==> config.mk <==
export PLATFORM = ihp-sg13g2
export DESIGN_NAME = rotation_undo
export DESIGN_NICKNAME = d
export VERILOG_FILES = /design/src/rtl/rotation_undo.sv
export SDC_FILE = /design/constraint.sdc
export NUM_CORES = 1
export LEC_CHECK = 0
export ABC_AREA = 1
export BUFFER_PORTS_ARGS = -buffer_cell sg13g2_buf_2
export CORE_ASPECT_RATIO = 2
export CORE_MARGIN = 18
export CORE_UTILIZATION = 30
export CTS_CLUSTER_SIZE = 8
export DETAILED_ROUTE_END_ITERATION = 8
export PLACE_DENSITY_LB_ADDON = 0.25
export REMOVE_ABC_BUFFERS = 1
export SYNTH_ARGS = -nofsm -noshare
export SYNTH_HDL_FRONTEND = slang
export SYNTH_SLANG_ARGS = --single-unit
export TNS_END_PERCENT = 5
==> constraint.sdc <==
create_clock -name clock -period 2.2 [get_ports clock]
set_clock_uncertainty 0.15 [all_clocks]
set_input_delay 0.33 -clock clock [delete_from_list [all_inputs] [get_ports clock]]
set_output_delay 0.33 -clock clock [all_outputs]
set_load 0.01 [all_outputs]
==> src/rtl/rotation_undo.sv <==
// ---------------------------------------------------------------------------
// rotation_undo
//
// Iterative inverse of a STAGES-deep chain of conditional add/subtract
// rotation stages. A job carries the forward chain output (Din), the chain's
// stage-0 delta (Base) and the per-stage execute/direction decisions taken by
// the forward stages. The block replays those decisions from the last stage
// down to stage 0, one stage per clock, and presents the recovered chain
// input on Dout.
//
// Ports
//   clock      in   rising-edge clock
//   rst_n      in   asynchronous active-low reset
//   in_valid   in   a job is offered on Din/Base/exec_rott/direction
//   in_ready   out  the block can accept a job
//   Din        in   forward-chain output to undo (signed)
//   Base       in   stage-0 delta (signed); stage k used Base >>> k
//   exec_rott  in   bit k = 1: forward stage k applied its delta
//   direction  in   bit k = 0: forward stage k added; 1: it subtracted
//   out_valid  out  Dout holds a finished result
//   out_ready  in   consumer takes the result
//   Dout       out  recovered chain input (signed)
//   busy       out  job in progress or result waiting
//
// All outputs come straight from flops; nothing combinational reaches them
// from the inputs.
// ---------------------------------------------------------------------------
module rotation_undo #(
  parameter int DSIZE  = 16,
  parameter int STAGES = 8
) (
  input  logic                    clock,
  input  logic                    rst_n,
  input  logic                    in_valid,
  output logic                    in_ready,
  input  logic signed [DSIZE-1:0] Din,
  input  logic signed [DSIZE-1:0] Base,
  input  logic [STAGES-1:0]       exec_rott,
  input  logic [STAGES-1:0]       direction,
  output logic                    out_valid,
  input  logic                    out_ready,
  output logic signed [DSIZE-1:0] Dout,
  output logic                    busy
);

  // Stage counter width: $clog2(STAGES), but never narrower than one bit.
  localparam int KW = (STAGES > 1) ? $clog2(STAGES) : 1;
  // The step table is padded to a power of two so that every counter value
  // indexes a defined entry even when STAGES is not a power of two.
  localparam int NTAB = 1 << KW;
  localparam logic [KW-1:0] K_LAST = KW'(STAGES - 1);

  typedef enum logic [1:0] {
    S_IDLE = 2'd0,
    S_RUN  = 2'd1,
    S_DONE = 2'd2
  } state_t;

  // ------------------------------------------------------------------------
  // State and datapath registers
  // ------------------------------------------------------------------------
  state_t                    r_state;
  logic signed [DSIZE-1:0]   r_acc;
  logic signed [DSIZE-1:0]   r_base;
  logic [STAGES-1:0]         r_ex;
  logic [STAGES-1:0]         r_dr;
  logic [KW-1:0]             r_k;
  logic                      r_in_ready;
  logic                      r_out_valid;
  logic signed [DSIZE-1:0]   r_dout;
  logic                      r_busy;

  // Next-state values produced by the combinational processes.
  state_t                    w_state_next;
  logic signed [DSIZE-1:0]   w_acc_next;
  logic signed [DSIZE-1:0]   w_base_next;
  logic [STAGES-1:0]         w_ex_next;
  logic [STAGES-1:0]         w_dr_next;
  logic [KW-1:0]             w_k_next;
  logic                      w_in_ready_next;
  logic                      w_out_valid_next;
  logic signed [DSIZE-1:0]   w_dout_next;
  logic                      w_busy_next;

  logic                      w_accept;
  logic                      w_last_stage;
  logic signed [DSIZE-1:0]   w_step_tab [NTAB];
  logic signed [DSIZE-1:0]   w_step;
  logic signed [DSIZE-1:0]   w_acc_upd;

  // A job is taken only from IDLE, and only once in_ready is already high,
  // so the cycle right after reset release can never accept.
  assign w_accept     = (r_state == S_IDLE) && in_valid && r_in_ready;
  assign w_last_stage = (r_k == '0);

  // ------------------------------------------------------------------------
  // Per-stage correction term. Undoing a forward add means subtracting the
  // stage delta and vice versa, so each entry already carries the inverse
  // sign. Skipped stages contribute zero. Adding the negated delta is
  // identical to subtracting it modulo 2^DSIZE, so wrapped forward results
  // invert exactly.
  // ------------------------------------------------------------------------
  for (genvar gi = 0; gi < NTAB; gi++) begin : g_step
    if (gi < STAGES) begin : g_live
      logic signed [DSIZE-1:0] w_delta;
      assign w_delta = r_base >>> gi;
      assign w_step_tab[gi] = !r_ex[gi] ? '0 :
                              (r_dr[gi] ? w_delta : -w_delta);
    end else begin : g_pad
      assign w_step_tab[gi] = '0;
    end
  end

  assign w_step    = w_step_tab[r_k];
  assign w_acc_upd = r_acc + w_step;

  // ------------------------------------------------------------------------
  // Process 1: state and datapath registers
  // ------------------------------------------------------------------------
  always_ff @(posedge clock or negedge rst_n) begin
    if (!rst_n) begin
      r_state     <= S_IDLE;
      r_acc       <= '0;
      r_base      <= '0;
      r_ex        <= '0;
      r_dr        <= '0;
      r_k         <= '0;
      r_in_ready  <= 1'b0;
      r_out_valid <= 1'b0;
      r_dout      <= '0;
      r_busy      <= 1'b0;
    end else begin
      r_state     <= w_state_next;
      r_acc       <= w_acc_next;
      r_base      <= w_base_next;
      r_ex        <= w_ex_next;
      r_dr        <= w_dr_next;
      r_k         <= w_k_next;
      r_in_ready  <= w_in_ready_next;
      r_out_valid <= w_out_valid_next;
      r_dout      <= w_dout_next;
      r_busy      <= w_busy_next;
    end
  end

  // ------------------------------------------------------------------------
  // Process 2: next-state logic
  // ------------------------------------------------------------------------
  always_comb begin
    w_state_next = r_state;
    unique case (r_state)
      S_IDLE: if (w_accept)     w_state_next = S_RUN;
      S_RUN:  if (w_last_stage) w_state_next = S_DONE;
      S_DONE: if (out_ready)    w_state_next = S_IDLE;
      default:                  w_state_next = S_IDLE;
    endcase
  end

  // ------------------------------------------------------------------------
  // Process 3: next values of the datapath and registered outputs
  // ------------------------------------------------------------------------
  always_comb begin
    w_acc_next       = r_acc;
    w_base_next      = r_base;
    w_ex_next        = r_ex;
    w_dr_next        = r_dr;
    w_k_next         = r_k;
    w_in_ready_next  = r_in_ready;
    w_out_valid_next = r_out_valid;
    w_dout_next      = r_dout;

    unique case (r_state)
      S_IDLE: begin
        if (w_accept) begin
          w_acc_next      = Din;
          w_base_next     = Base;
          w_ex_next       = exec_rott;
          w_dr_next       = direction;
          w_k_next        = K_LAST;
          w_in_ready_next = 1'b0;
        end else begin
          // Raises in_ready on the first edge after reset release.
          w_in_ready_next = 1'b1;
        end
      end

      S_RUN: begin
        w_acc_next = w_acc_upd;
        if (w_last_stage) begin
          w_out_valid_next = 1'b1;
          w_dout_next      = w_acc_upd;
        end else begin
          w_k_next = r_k - KW'(1);
        end
      end

      S_DONE: begin
        // Dout is left untouched; it keeps the last result until the next
        // job completes.
        if (out_ready) begin
          w_out_valid_next = 1'b0;
          w_in_ready_next  = 1'b1;
        end
      end

      default: begin
        w_out_valid_next = 1'b0;
        w_in_ready_next  = 1'b0;
      end
    endcase
  end

  // busy tracks the state register itself, so it is computed from the next
  // state to stay aligned with it.
  assign w_busy_next = (w_state_next != S_IDLE);

  assign in_ready  = r_in_ready;
  assign out_valid = r_out_valid;
  assign Dout      = r_dout;
  assign busy      = r_busy;

endmodule

; ---- Word-level counts from Yosys, hierarchy flattened
; Index checks and enable logic that the tools add are counted.
[totals]
out_inout_bits = 19
reg_bits = 72
elab_cells = 76
[op_classes]
bitwise_logic = 3
n_mux = 34
addsub = 10
n_lt_le_gt_ge = 1
eq_ne = 6
n_reduce_logical = 12
[ops]
columns = cell, count
row1 = $mux W16, 19
row2 = $neg A16 Y16, 8
row3 = $bmux W16 S3, 1
row4 = $pmux W16 S2, 1
row5 = $add A16 B16 Y16, 1
row6 = $ne A2 B2 Y1 const B, 4
row7 = $reduce_and A2 Y1, 4
row8 = $mux W2, 3
row9 = $mux W3, 2
row10 = $pmux W1 S3, 2
row11 = $pmux W2 S3, 1
row12 = $pmux W3 S2, 1
row13 = $reduce_and A3 Y1, 2
row14 = $ge A4 B4 Y1 const B, 1
row15 = $mux W1, 4
row16 = $not A3 Y4, 1
row17 = $reduce_bool A2 Y1, 2
row18 = $logic_not A3 Y1, 1
row19 = $sub A3 B1 Y3 const B, 1
row20 = $eq A2 B1 Y1 const B, 1
row21 = $eq A2 B2 Y1 const B, 1
row22 = $logic_and A1 B1 Y1, 2
row23 = $logic_not A2 Y1, 1
row24 = $not A1 Y1, 2

; ---- Logic depth before layout (Yosys ltp)
; Gate-level depths: netlist (run 1).
[depth]
ltp_word = 8
mapped_depth = 30
ltp_nobuf = 29

; ---- Worst setup path after synthesis (run 1)
; Ideal clock, no wire load.
[synth_path]
kind = reg2reg
startpoint = register r_k[0]
endpoint = register r_dout[14], in the netlist Dout[14]
path_buffers = 1
arrival_ns = 2.130
path_stages_with_launch = 29
period_less_slack_ns = 2.398
required_ns = 1.932
setup_slack_ns = -0.198
path_cell_list = dfrbpq_1 > buf_16 > nand2_2 > inv_8 > a21oi_2 > o21ai_1 > nand3_1 > and2_2 > nor2b_2 > a21oi_2 > o21ai_1 > nand2_2 > nand2_2 > nand2_2 > nand3_1 > nand3_1 > nand2_2 > nand2_2 > nand2_2 > nand3_1 > nand2_2 > nand3_1 > nand2_2 > inv_2 > o21ai_1 > nand2_1 > nand2_2 > nand3_1 > nand2_2
[synth_via]
elab_chain_len = 5
[synth_lines]
columns = element, line
row1 = "start, declared", 67  ; logic [KW-1:0] r_k;
row2 = "start signal, assigned", 138  ; r_k <= w_k_next;
row3 = $not A3 Y4 (implied by the code), 114  ; assign w_step = w_step_tab[r_k];
row4 = $bmux W16 S3, 114
row5 = $mux W16 (implied by the code) (2 in a row), 114
row6 = $add A16 B16 Y16, 115  ; assign w_acc_upd = r_acc + w_step;
row7 = "end signal, assigned", 141  ; r_dout <= w_dout_next;
row8 = "end, declared", 70  ; logic signed [DSIZE-1:0] r_dout;
; Several ways; a longest one is shown, not always the timed one. The select of a mux whose other input is x is not followed.
; A chain may end at the register's enable or synchronous reset.

; ---- Worst setup path in the final report (run 1)
; Ends and elaborated chain as after synthesis.

==> impl_metrics.json, run 1 <==
{
  "core_mm2": 0.03736,
  "p_comb_share_pct": 59.1,
  "tns_ns": -4.636,
  "p_sw_share_pct": 41.40,
  "cts_buffer_depth": 2,
  "crit_required_ns": 2.24,
  "place_inst": 1260,
  "p_total_mw": 11.14,
  "finalWirelength_mm": 35.65,
  "tightest_slew_ns": 0.3472,
  "drc": 0,
  "p_leak_nw": 1450,
  "gp_congestion": 0.5515,
  "rr_worst_depth": 28,
  "yosys_warnings": 1,
  "clock_latency_ns": 0.31,
  "root_buffer": "buf_8",
  "failed_checks": "fanout limit, setup timing",
  "mappedNetlistArea_mm2": 0.01137,
  "drt_iter0_drc": 646,
  "seqPwrFrac_pct": 26.7,
  "switchingPower_mw": 4.612,
  "cts_htree_levels": 4,
  "cp_max_fo": 5,
  "num-nets-final": 1358,
  "clk_pin_slew_ns": 0.03,
  "hold_class": "primary input to register",
  "dp_slack_ns": -0.5135,
  "dpl_cell_area_mm2": 0.01397,
  "rsz0062_at_grt": "true",
  "synth_seq_area_share_pct": 31.01,
  "grt_pass1_vias": 7393,
  "initial_core_util_pct": 30.44,
  "syn_to_final_growth_pct": 33.48,
  "wl_per_cell_um": 27.17,
  "synth.area.top_cells": "dfrbpq_1 (31%), nand3_1 (11%), a21oi_1 (9.7%), o21ai_1 (9.7%), nand2_1 (4.9%)",
  "antenna_found_initial": 0,
  "min_period_ns": 2.678,
  "yosysTopAreaCell": "dfrbpq_1",
  "arrival_ns": 2.72,
  "layout.cells.non_filler": 1312,
  "mostFrequentLayoutCells": "buf_1 (301), nand3_1 (133), o21ai_1 (122), a21oi_1 (121), buf_2 (109)",
  "critPathLaunchType": "register",
  "groute.usage.overall_pct": 8.941,
  "p_int_mw": 6.525,
  "vias_per_cell": 6.051,
  "grt_max_degree": 17,
  "drtPass1Iterations": 5,
  "avgSynthCellArea_um2": 12.58,
  "tritoncts": "built",
  "taps": 0,
  "pwr-share-clk_pct": 14.2,
  "critPathSlowestCell": "dfrbpq_2",
  "outcome": "finished with violations",
  "port_buffers": 70,
  "vias": 7939,
  "cts_num_sinks": 72,
  "crit_type": "register to register",
  "drive_gt1_share_pct": 18.98,
  "powerDensity_mw_per_mm2": 733.6,
  "crit_path_end_kind": "register",
  "fin_crit_sh_pct": 121.7,
  "grt-ovfl-total": 0,
  "die_x_um": 173.7,
  "synth_cell_types": 35,
  "grt_pass1_wl_mm": 52.62,
  "slew-limit-headroom_pct": 86.15,
  "ir_drop_uv": 15850,
  "max_freq_ghz": 0.3735,
  "hold_depth": 3,
  "finalSetupViolCount": 16,
  "fin_area_mm2": 0.01518,
  "die_h_um": 311.4,
  "numCtsBuffers": 17,
  "final_common_cell": "buf_1",
  "fin_util_pct": 40.64,
  "finalHoldViolations": 0,
  "io_pins": 71,
  "postRouteAntennaNets": 0,
  "max_stage_delay_ns": 0.22,
  "dpl.hpwl_mm": 30.25,
  "synthCells": 904,
  "max_cap_violations": 0,
  "fanout_violations": 1,
  "worst_path_most_repeated_cell": "nand2_2",
  "antennaDiodeCount": 0,
  "synth_top_cell_area_share_pct": 31.01,
  "ys_ff_latch": 72,
  "finalWorstSetupSlack_ns": -0.4776,
  "die-area_mm2": 0.05408,
  "rows": 72,
  "worst_hold_slack_ns": 0.05317,
  "reg2reg_setup_slack_ns": -0.48,
  "maxSlewViolCount": 0
}
-- synthesized netlist by cell type --
library cell    n
nand3_1       133
a21oi_1       122
o21ai_1       122
nand2_1        77
dfrbpq_1       72
nor2_1         57
inv_1          55
buf_1          29
nand2_2        27
nor2_2         24
xnor2_1        19
nand2b_1       17
a22oi_1        16
inv_2          14
mux2_1         14
buf_8          12
inv_4          12
buf_4          10
a21o_1          9
buf_2           9
nor3_1          8
nand3b_1        6
xor2_1          6
a21oi_2         5
and2_1          5
or2_2           5
inv_8           3
nand4_1         3
nor2b_1         3
nor2b_2         3
nor4_1          3
and2_2          1
buf_16          1
nor3_2          1
or2_1           1
-- layer usage --
| metal | routed length [um] | vias up | global-route usage, % |
|---|---|---|---|
| Metal4 | 5322 | 11 | 2.294 |
| Metal2 | 18740 | 3519 | 25.40 |
| Metal1 | - | 3946 | - |
| Metal5 | 54 | - | 0 |
| Metal3 | 11540 | 463 | 10.22 |
-- final timing paths --
path | start | to
hold / removal | Base[7] | g_step[0].g_live.w_delta[7]
setup / recovery | r_k[0] | Dout[14]
min in group asynchronous | rst_n | g_step[0].g_live.w_delta[0]
setup reg to reg | r_k[0] | Dout[14]
hold reg to reg | out_valid | out_valid
max in group asynchronous | rst_n | r_ex[4]
-- timing repair --
| action | CTS | global route |
|---|---|---|
| hold buffers | 15 | 1 |
| pin swaps | 11 | 12 |
| endpoints found under the hold margin | 15 | 1 |
| endpoints found under the setup margin | 18 | 22 |
| setup buffers | 5 | 6 |
| cloned | 0 | 0 |
| gates resized for setup | 9 | 7 |
-- area by class of cell --
cell class | instances | area [um^2]
Fill cell | 2527 | 22180
Timing Repair Buffer | 444 | 3750
Inverter | 84 | 589.7
Clock inverter | 8 | 43.55
Multi-Input combinational cell | 687 | 6519
Sequential cell | 72 | 3531
Clock buffer | 17 | 749.3
-- critical path: cells and delay by family, from the launching register on --
family	cells	cell delay [ns]
buffers and inverters	4	0.25
AND/OR/NAND/NOR	20	1.50
flip-flops	1	0.22
AO/OA/AOI/OAI	4	0.43
-- logic make-up (layout without fill, tap and decap cells) --
family          after synthesis  in the layout  share of synthesized area [%]
simple gates                374            374                          29.05
compound gates              274            274                          22.63
xor+xnor                     25             25                          3.190
flops                        72             72                          31.01
buf+inv                     145            553                          11.88
mux                          14             14                          2.233
-- sequential cells by signal, summed over array words and instances, names as in the netlist --
signal / flops
Dout: 16
busy: 1
g_step.g_live.w_delta: 16
in_ready: 1
out_valid: 1
r_acc: 16
r_dr: 8
r_ex: 8
r_k: 3
r_state: 2
-- power by group through the flow --
| stage | combinational [mW] | sequential [mW] | clock, mW |
|---|---|---|---|
| CTS | 6.47 | 2.99 | 1.62 |
| global placement | 6.34 | 2.98 | 0 |
| finish | 6.59 | 2.97 | 1.58 |
| detailed placement | 6.37 | 2.99 | 0 |
| global route | 7.30 | 3.03 | 1.68 |
| floorplan | 3.41 | 3.13 | 0 |
Note: power is estimated with default switching activity, not from simulation.
==> run 2, diff against run 1 <==
BUFFER_PORTS_ARGS = -buffer_cell sg13g2_buf_4   (was -buffer_cell sg13g2_buf_2)
CAP_MARGIN = 20   (was not set)
==> run 2 against run 1 <==
Net effect: the flow still finishes with violations (fanout limit, setup timing); non-clock buffer count increased by 27; global-route usage increased by 0.23 points; maximum frequency decreased by 2.9%; clock power about the same; setup slack got worse by 0.081 ns; count of clock-buffer cells in the layout unchanged; via count increased by 0.92%; highest routed layer unchanged.
==> impl_metrics.json, run 2 (synthesis gave the netlist of run 1 again) <==
{
  "drt_iter0_drc": 585,
  "hold_class": "primary input to register",
  "min_period_ns": 2.759,
  "failed_checks": "fanout limit, setup timing",
  "pwr-share-clk_pct": 13.5,
  "worst_path_most_repeated_cell": "buf_1",
  "syn_to_final_growth_pct": 38.19,
  "finalSetupViolCount": 22,
  "p_total_mw": 11.71,
  "ir_drop_uv": 22680,
  "critPathLaunchType": "register",
  "slew-limit-headroom_pct": 89.82,
  "seqPwrFrac_pct": 25.4,
  "max_cap_violations": 0,
  "port_buffers": 70,
  "hold_buffers": 0,
  "crit_type": "register to register",
  "wl_per_cell_um": 27.09,
  "fillers": 2516,
  "p_int_mw": 6.934,
  "outcome": "finished with violations",
  "dpl.hpwl_mm": 30.27,
  "critPathSlowestCell": "dfrbpq_1",
  "root_buffer": "buf_8",
  "die_h_um": 311.4,
  "io_pins": 71,
  "fin_area_mm2": 0.01572,
  "grt_pass1_wl_mm": 53.76,
  "vias": 8012,
  "finalHoldViolations": 0,
  "rows": 72,
  "maxSlewViolCount": 0,
  "die-area_mm2": 0.05408,
  "gp_congestion": 0.5237,
  "antennaDiodeCount": 0,
  "finalWirelength_mm": 36.27,
  "taps": 0,
  "vias_per_cell": 5.984,
  "powerDensity_mw_per_mm2": 745.1,
  "initial_core_util_pct": 30.44,
  "arrival_ns": 2.79,
  "crit_required_ns": 2.23,
  "final_common_cell": "buf_1",
  "die_x_um": 173.7,
  "drtPass1Iterations": 5,
  "numCtsBuffers": 17,
  "clk_pin_slew_ns": 0.03,
  "rr_worst_depth": 31,
  "p_leak_nw": 1422,
  "finalWorstSetupSlack_ns": -0.5588,
  "tightest_slew_ns": 0.2552,
  "groute.usage.overall_pct": 9.174,
  "fin_crit_sh_pct": 125.4,
  "cts_num_sinks": 72,
  "max_stage_delay_ns": 0.25,
  "drive_gt1_share_pct": 19.64,
  "max_freq_ghz": 0.3625,
  "num-nets-final": 1385,
  "mostFrequentLayoutCells": "buf_1 (336), nand3_1 (133), o21ai_1 (122), a21oi_1 (119), buf_4 (81)",
  "drc": 0,
  "p_sw_share_pct": 40.78,
  "fanout_violations": 1,
  "dpl_cell_area_mm2": 0.01444,
  "antenna_found_initial": 0,
  "cp_max_fo": 6,
  "grt_max_degree": 17,
  "clock_latency_ns": 0.31,
  "rsz0062_at_grt": "true",
  "crit_path_end_kind": "register",
  "grt-ovfl-total": 0,
  "hold_depth": 3,
  "switchingPower_mw": 4.776,
  "tritoncts": "built",
  "postRouteAntennaNets": 0,
  "grt_pass1_vias": 7421,
  "p_comb_share_pct": 61.2,
  "dp_slack_ns": -0.5971,
  "cts_buffer_depth": 2,
  "cts_htree_levels": 4,
  "core_mm2": 0.03736
}
-- run 2: repair_timing --
action	CTS	global route
setup buffers	48	9
pin swaps	15	14
endpoints found under the setup margin	18	23
gates resized for setup	15	9
-- run 2: path summary, 6_finish.rpt --
| check | start | to | slack, ns |
|---|---|---|---|
| max in group asynchronous | rst_n | r_k[2] | 1.33 |
| hold / removal | direction[6] | r_dr[6] | 0.05 |
| setup reg to reg | g_step[0].g_live.w_delta[3] | Dout[1] | -0.56 |
| min in group asynchronous | rst_n | r_dr[3] | 0.24 |
| setup / recovery | g_step[0].g_live.w_delta[3] | Dout[1] | -0.56 |
| hold reg to reg | out_valid | out_valid | 0.14 |
-- run 2: power by group through the flow --
stage / Sequential, mW / Clock [mW] / Combinational (mW)
floorplan: 3.13 / 0 / 3.41
global placement: 2.98 / 0 / 6.49
detailed placement: 2.98 / 0 / 6.54
CTS: 2.98 / 1.63 / 7.03
global route: 3.04 / 1.68 / 7.92
finish: 2.97 / 1.58 / 7.16
-- run 2: routing by layer --
| metal | global-route usage (%) | wire, um | vias to the layer above | share of wire (%) |
|---|---|---|---|---|
| Metal5 | 0 | 4 | - | 0.011 |
| Metal2 | 26.10 | 18890 | 3576 | 52 |
| Metal4 | 2.468 | 5555 | 4 | 15 |
| Metal1 | - | - | 4014 | - |
| Metal3 | 10.37 | 11820 | 418 | 33 |
-- run 2: worst max-delay path: cells and delay by family, from the launching register on --
kind | cells | cell delay [ns]
flops | 1 | 0.25
xor+xnor | 1 | 0.10
compound gates | 1 | 0.07
buf+inv | 23 | 1.58
simple gates | 6 | 0.46
-- run 2: cell type report --
| cell class | instances | area (um^2) | share of cell area, % |
|---|---|---|---|
| clock buffers | 17 | 749.3 | 4.767 |
| clock inverters | 8 | 43.55 | 0.2770 |
| inverters | 84 | 587.9 | 3.740 |
| multi-input cells | 687 | 6537 | 41.59 |
| flip-flops and latches | 72 | 3536 | 22.50 |
| repair buffers | 471 | 4264 | 27.13 |
-- run 2: metrics by stage --
| stage | hold slack [ns] | util (%) | cells | setup TNS, ns |
|---|---|---|---|---|
| 2_1_floorplan | 0.1200 | - | 843 | -33.41 |
| 3_3_place_gp | 0.1305 | 38.66 | 1259 | -5.192 |
| 3_5_place_dp | 0.1304 | 38.66 | 1259 | -5.914 |
| 4_1_cts | 0.007722 | 41.86 | 1332 | -7.212 |
| 5_1_grt | 0.003329 | 42.07 | 1339 | -13.00 |
| 6_report | 0.04985 | 42.07 | 1339 | -8.126 |
==> run 3, diff against run 2 <==
CORE_MARGIN = 20   (was 18)
clock period = 3.2 ns   (was 2.2 ns; I/O delays follow)
==> run 3 against run 2 <==
Net effect: the run ends with fanout limit unresolved; cell area down 17%; power decreased by 41%; setup slack better by 0.86 ns; sequential power down 28%; count of clock-buffer cells in the layout is the same; via count shrank 10%; critical path depth is 7 lower; maximum frequency is 5.0% lower; combinational power down 48%; register-to-register slack better by 0.86 ns; critical path type unchanged; largest cell class unchanged; highest routed layer unchanged.
==> impl_metrics.json, run 3 (synthesis gave the netlist of run 1 again) <==
{
  "crit_chain": "nor2_2 -> nand2_2 -> inv_1 -> a21oi_2 -> a21oi_1 -> o21ai_1 -> nand3_1 -> nand3_1 -> a21o_1 -> nand3_1 -> nand3_1 -> nand2_2 -> nand2_2 -> nand2_2 -> nand3_1 -> nand2_2 -> nand3_1 -> buf_4 -> nand2_2 -> inv_2 -> o21ai_1 -> nand3_1 -> nand3_1 -> nand2_1",
  "path_buf_inv": 3,
  "gp_congestion": 0.5392,
  "cts_buffer_depth": 2,
  "finalWirelength_mm": 34.22,
  "hold_class": "register to register",
  "syn_to_final_growth_pct": 15.33,
  "ir_drop_uv": 15980,
  "critPathLaunchType": "register",
  "failed_checks": "fanout limit",
  "reg2reg_setup_slack_ns": 0.30,
  "fanout_violations": 1,
  "worst_hold_slack_ns": 0.1377,
  "cts_num_sinks": 72,
  "crit_required_ns": 3.23,
  "initial_core_util_pct": 30.44,
  "tightest_slew_ns": 0.7335,
  "critPathLaunch": "g_step[0].g_live.w_delta[5]",
  "drtPass1Iterations": 4,
  "max_stage_delay_ns": 0.25,
  "dp_slack_ns": 0.2859,
  "finalWorstSetupSlack_ns": 0.2962,
  "root_buffer": "buf_8",
  "maxSlewViolCount": 0,
  "num-nets-final": 1077,
  "place_inst": 1004,
  "reg2reg_from": "g_step[0].g_live.w_delta[5]",
  "min_period_ns": 2.904,
  "finalSetupViolCount": 0,
  "crit_end": "r_acc[14]",
  "arrival_ns": 2.94,
  "grt_pass1_wl_mm": 50.13,
  "crit_family": "simple AND/OR/NAND/NOR gates",
  "drc": 0,
  "layout.cells.non_filler": 1031,
  "taps": 0,
  "rsz0062_at_grt": "false",
  "dpl.hpwl_mm": 28.42,
  "groute.usage.overall_pct": 8.341,
  "final_common_cell": "nand3_1",
  "tritoncts": "built",
  "rows": 72,
  "die-area_mm2": 0.05604,
  "drive_gt1_share_pct": 18.43,
  "antennaDiodeCount": 0,
  "grt-ovfl-total": 0,
  "grt_max_degree": 17,
  "clk_pin_slew_ns": 0.03,
  "cts_htree_levels": 4,
  "port_buffers": 70,
  "max_cap_violations": 0,
  "finalHoldViolations": 0,
  "slew-limit-headroom_pct": 70.75,
  "clock_latency_ns": 0.30,
  "powerDensity_mw_per_mm2": 529.0,
  "cp_max_fo": 6,
  "antenna_found_initial": 0,
  "fillers": 2563,
  "fin_crit_sh_pct": 90.74,
  "crit_cells": 24,
  "vias": 7172,
  "rr_worst_depth": 24,
  "max_freq_ghz": 0.3444,
  "io_pins": 71,
  "metal2_length_mm": 17.84,
  "mostFrequentLayoutCells": "nand3_1 (133), o21ai_1 (122), a21oi_1 (122), buf_1 (86), nand2_1 (77)",
  "grt_pass1_vias": 6701,
  "timing.rr.end": "r_acc[14]",
  "drt_iter0_drc": 675,
  "dr_wl_metal4_mm": 4.646,
  "die_h_um": 315.4,
  "p_leak_nw": 1568,
  "vias_per_cell": 6.956,
  "numCtsBuffers": 17,
  "outcome": "finished with violations",
  "postRouteAntennaNets": 0,
  "die_x_um": 177.7,
  "metal3_wirelength_mm": 11.66,
  "critPathSlowestCell": "dfrbpq_1",
  "wl_per_cell_um": 33.19,
  "hold_buffers": 0,
  "worst_path_most_repeated_cell": "nand3_1",
  "crit_path_end_kind": "register",
  "core_mm2": 0.03736,
  "crit_type": "register to register"
}
==> run 3: layout make-up <==
cell class / instances / area (um^2) / share of cell area [%]
Timing Repair Buffer: 163 / 1715 / 13.07
Sequential cell: 72 / 3527 / 26.89
Clock buffer: 17 / 749.3 / 5.712
Multi-Input combinational cell: 687 / 6496 / 49.52
Clock inverter: 8 / 43.55 / 0.3320
Inverter: 84 / 587.9 / 4.481
==> run 3: repair_timing <==
item                       in CTS  in global routing
setup buffers                   0                  2
setup endpoints to repair       0                  4
resized for setup               0                  1
==> run 3: metal layers <==
metal / vias to the layer above / track usage [%] / share of wire [%]
Metal1: 3389 / - / -
Metal2: 3315 / 23.26 / 52
Metal3: 456 / 9.864 / 34
Metal4: 12 / 2.032 / 14
Metal5: - / 0 / 0.22
==> run 3: how the worst min path moves through the flow <==
stage                     from         to  slack [ns]  cells after the start
floorplan           r_state[0]   in_ready        0.12                      1
global placement     out_valid  out_valid        0.13                      2
detailed placement   out_valid  out_valid        0.13                      2
CTS                  out_valid  out_valid        0.14                      2
global route           Dout[1]    Dout[1]        0.16                      2
finish               out_valid  out_valid        0.14                      2
==> run 3: report_power, final <==
part	internal, mW	switching (mW)
clock	0.756	0.335
combinational	1.37	2.33
sequential	1.83	0.313
total	3.96	2.98
==> run 3: worst register-to-register path: stages (launching register included) <==
cell and delay (ns):
dfrbpq_1 0.25, nor2_2 0.23, nand2_2 0.24, inv_1 0.10, a21oi_2 0.11, a21oi_1 0.09, o21ai_1 0.07, nand3_1 0.06
nand3_1 0.20, a21o_1 0.19, nand3_1 0.06, nand3_1 0.11, nand2_2 0.07, nand2_2 0.06, nand2_2 0.04, nand3_1 0.11
nand2_2 0.06, nand3_1 0.08, buf_4 0.10, nand2_2 0.04, inv_2 0.03, o21ai_1 0.10, nand3_1 0.13, nand3_1 0.07
nand2_1 0.05
==> run 3: per-stage QoR <==
| stage | power, mW | instance area (um^2) | utilization [%] | TNS (ns) |
|---|---|---|---|---|
| 6_report | 6.940 | 13120 | 35.11 | 0 |
| 4_1_cts | 6.912 | 13090 | 35.03 | 0 |
| 5_1_grt | 7.443 | 13120 | 35.11 | 0 |
| 3_5_place_dp | 5.793 | 12290 | 32.91 | 0 |
| 2_1_floorplan | 4.493 | 10610 | - | -6.402 |
| 3_3_place_gp | 5.797 | 12290 | 32.91 | 0 |
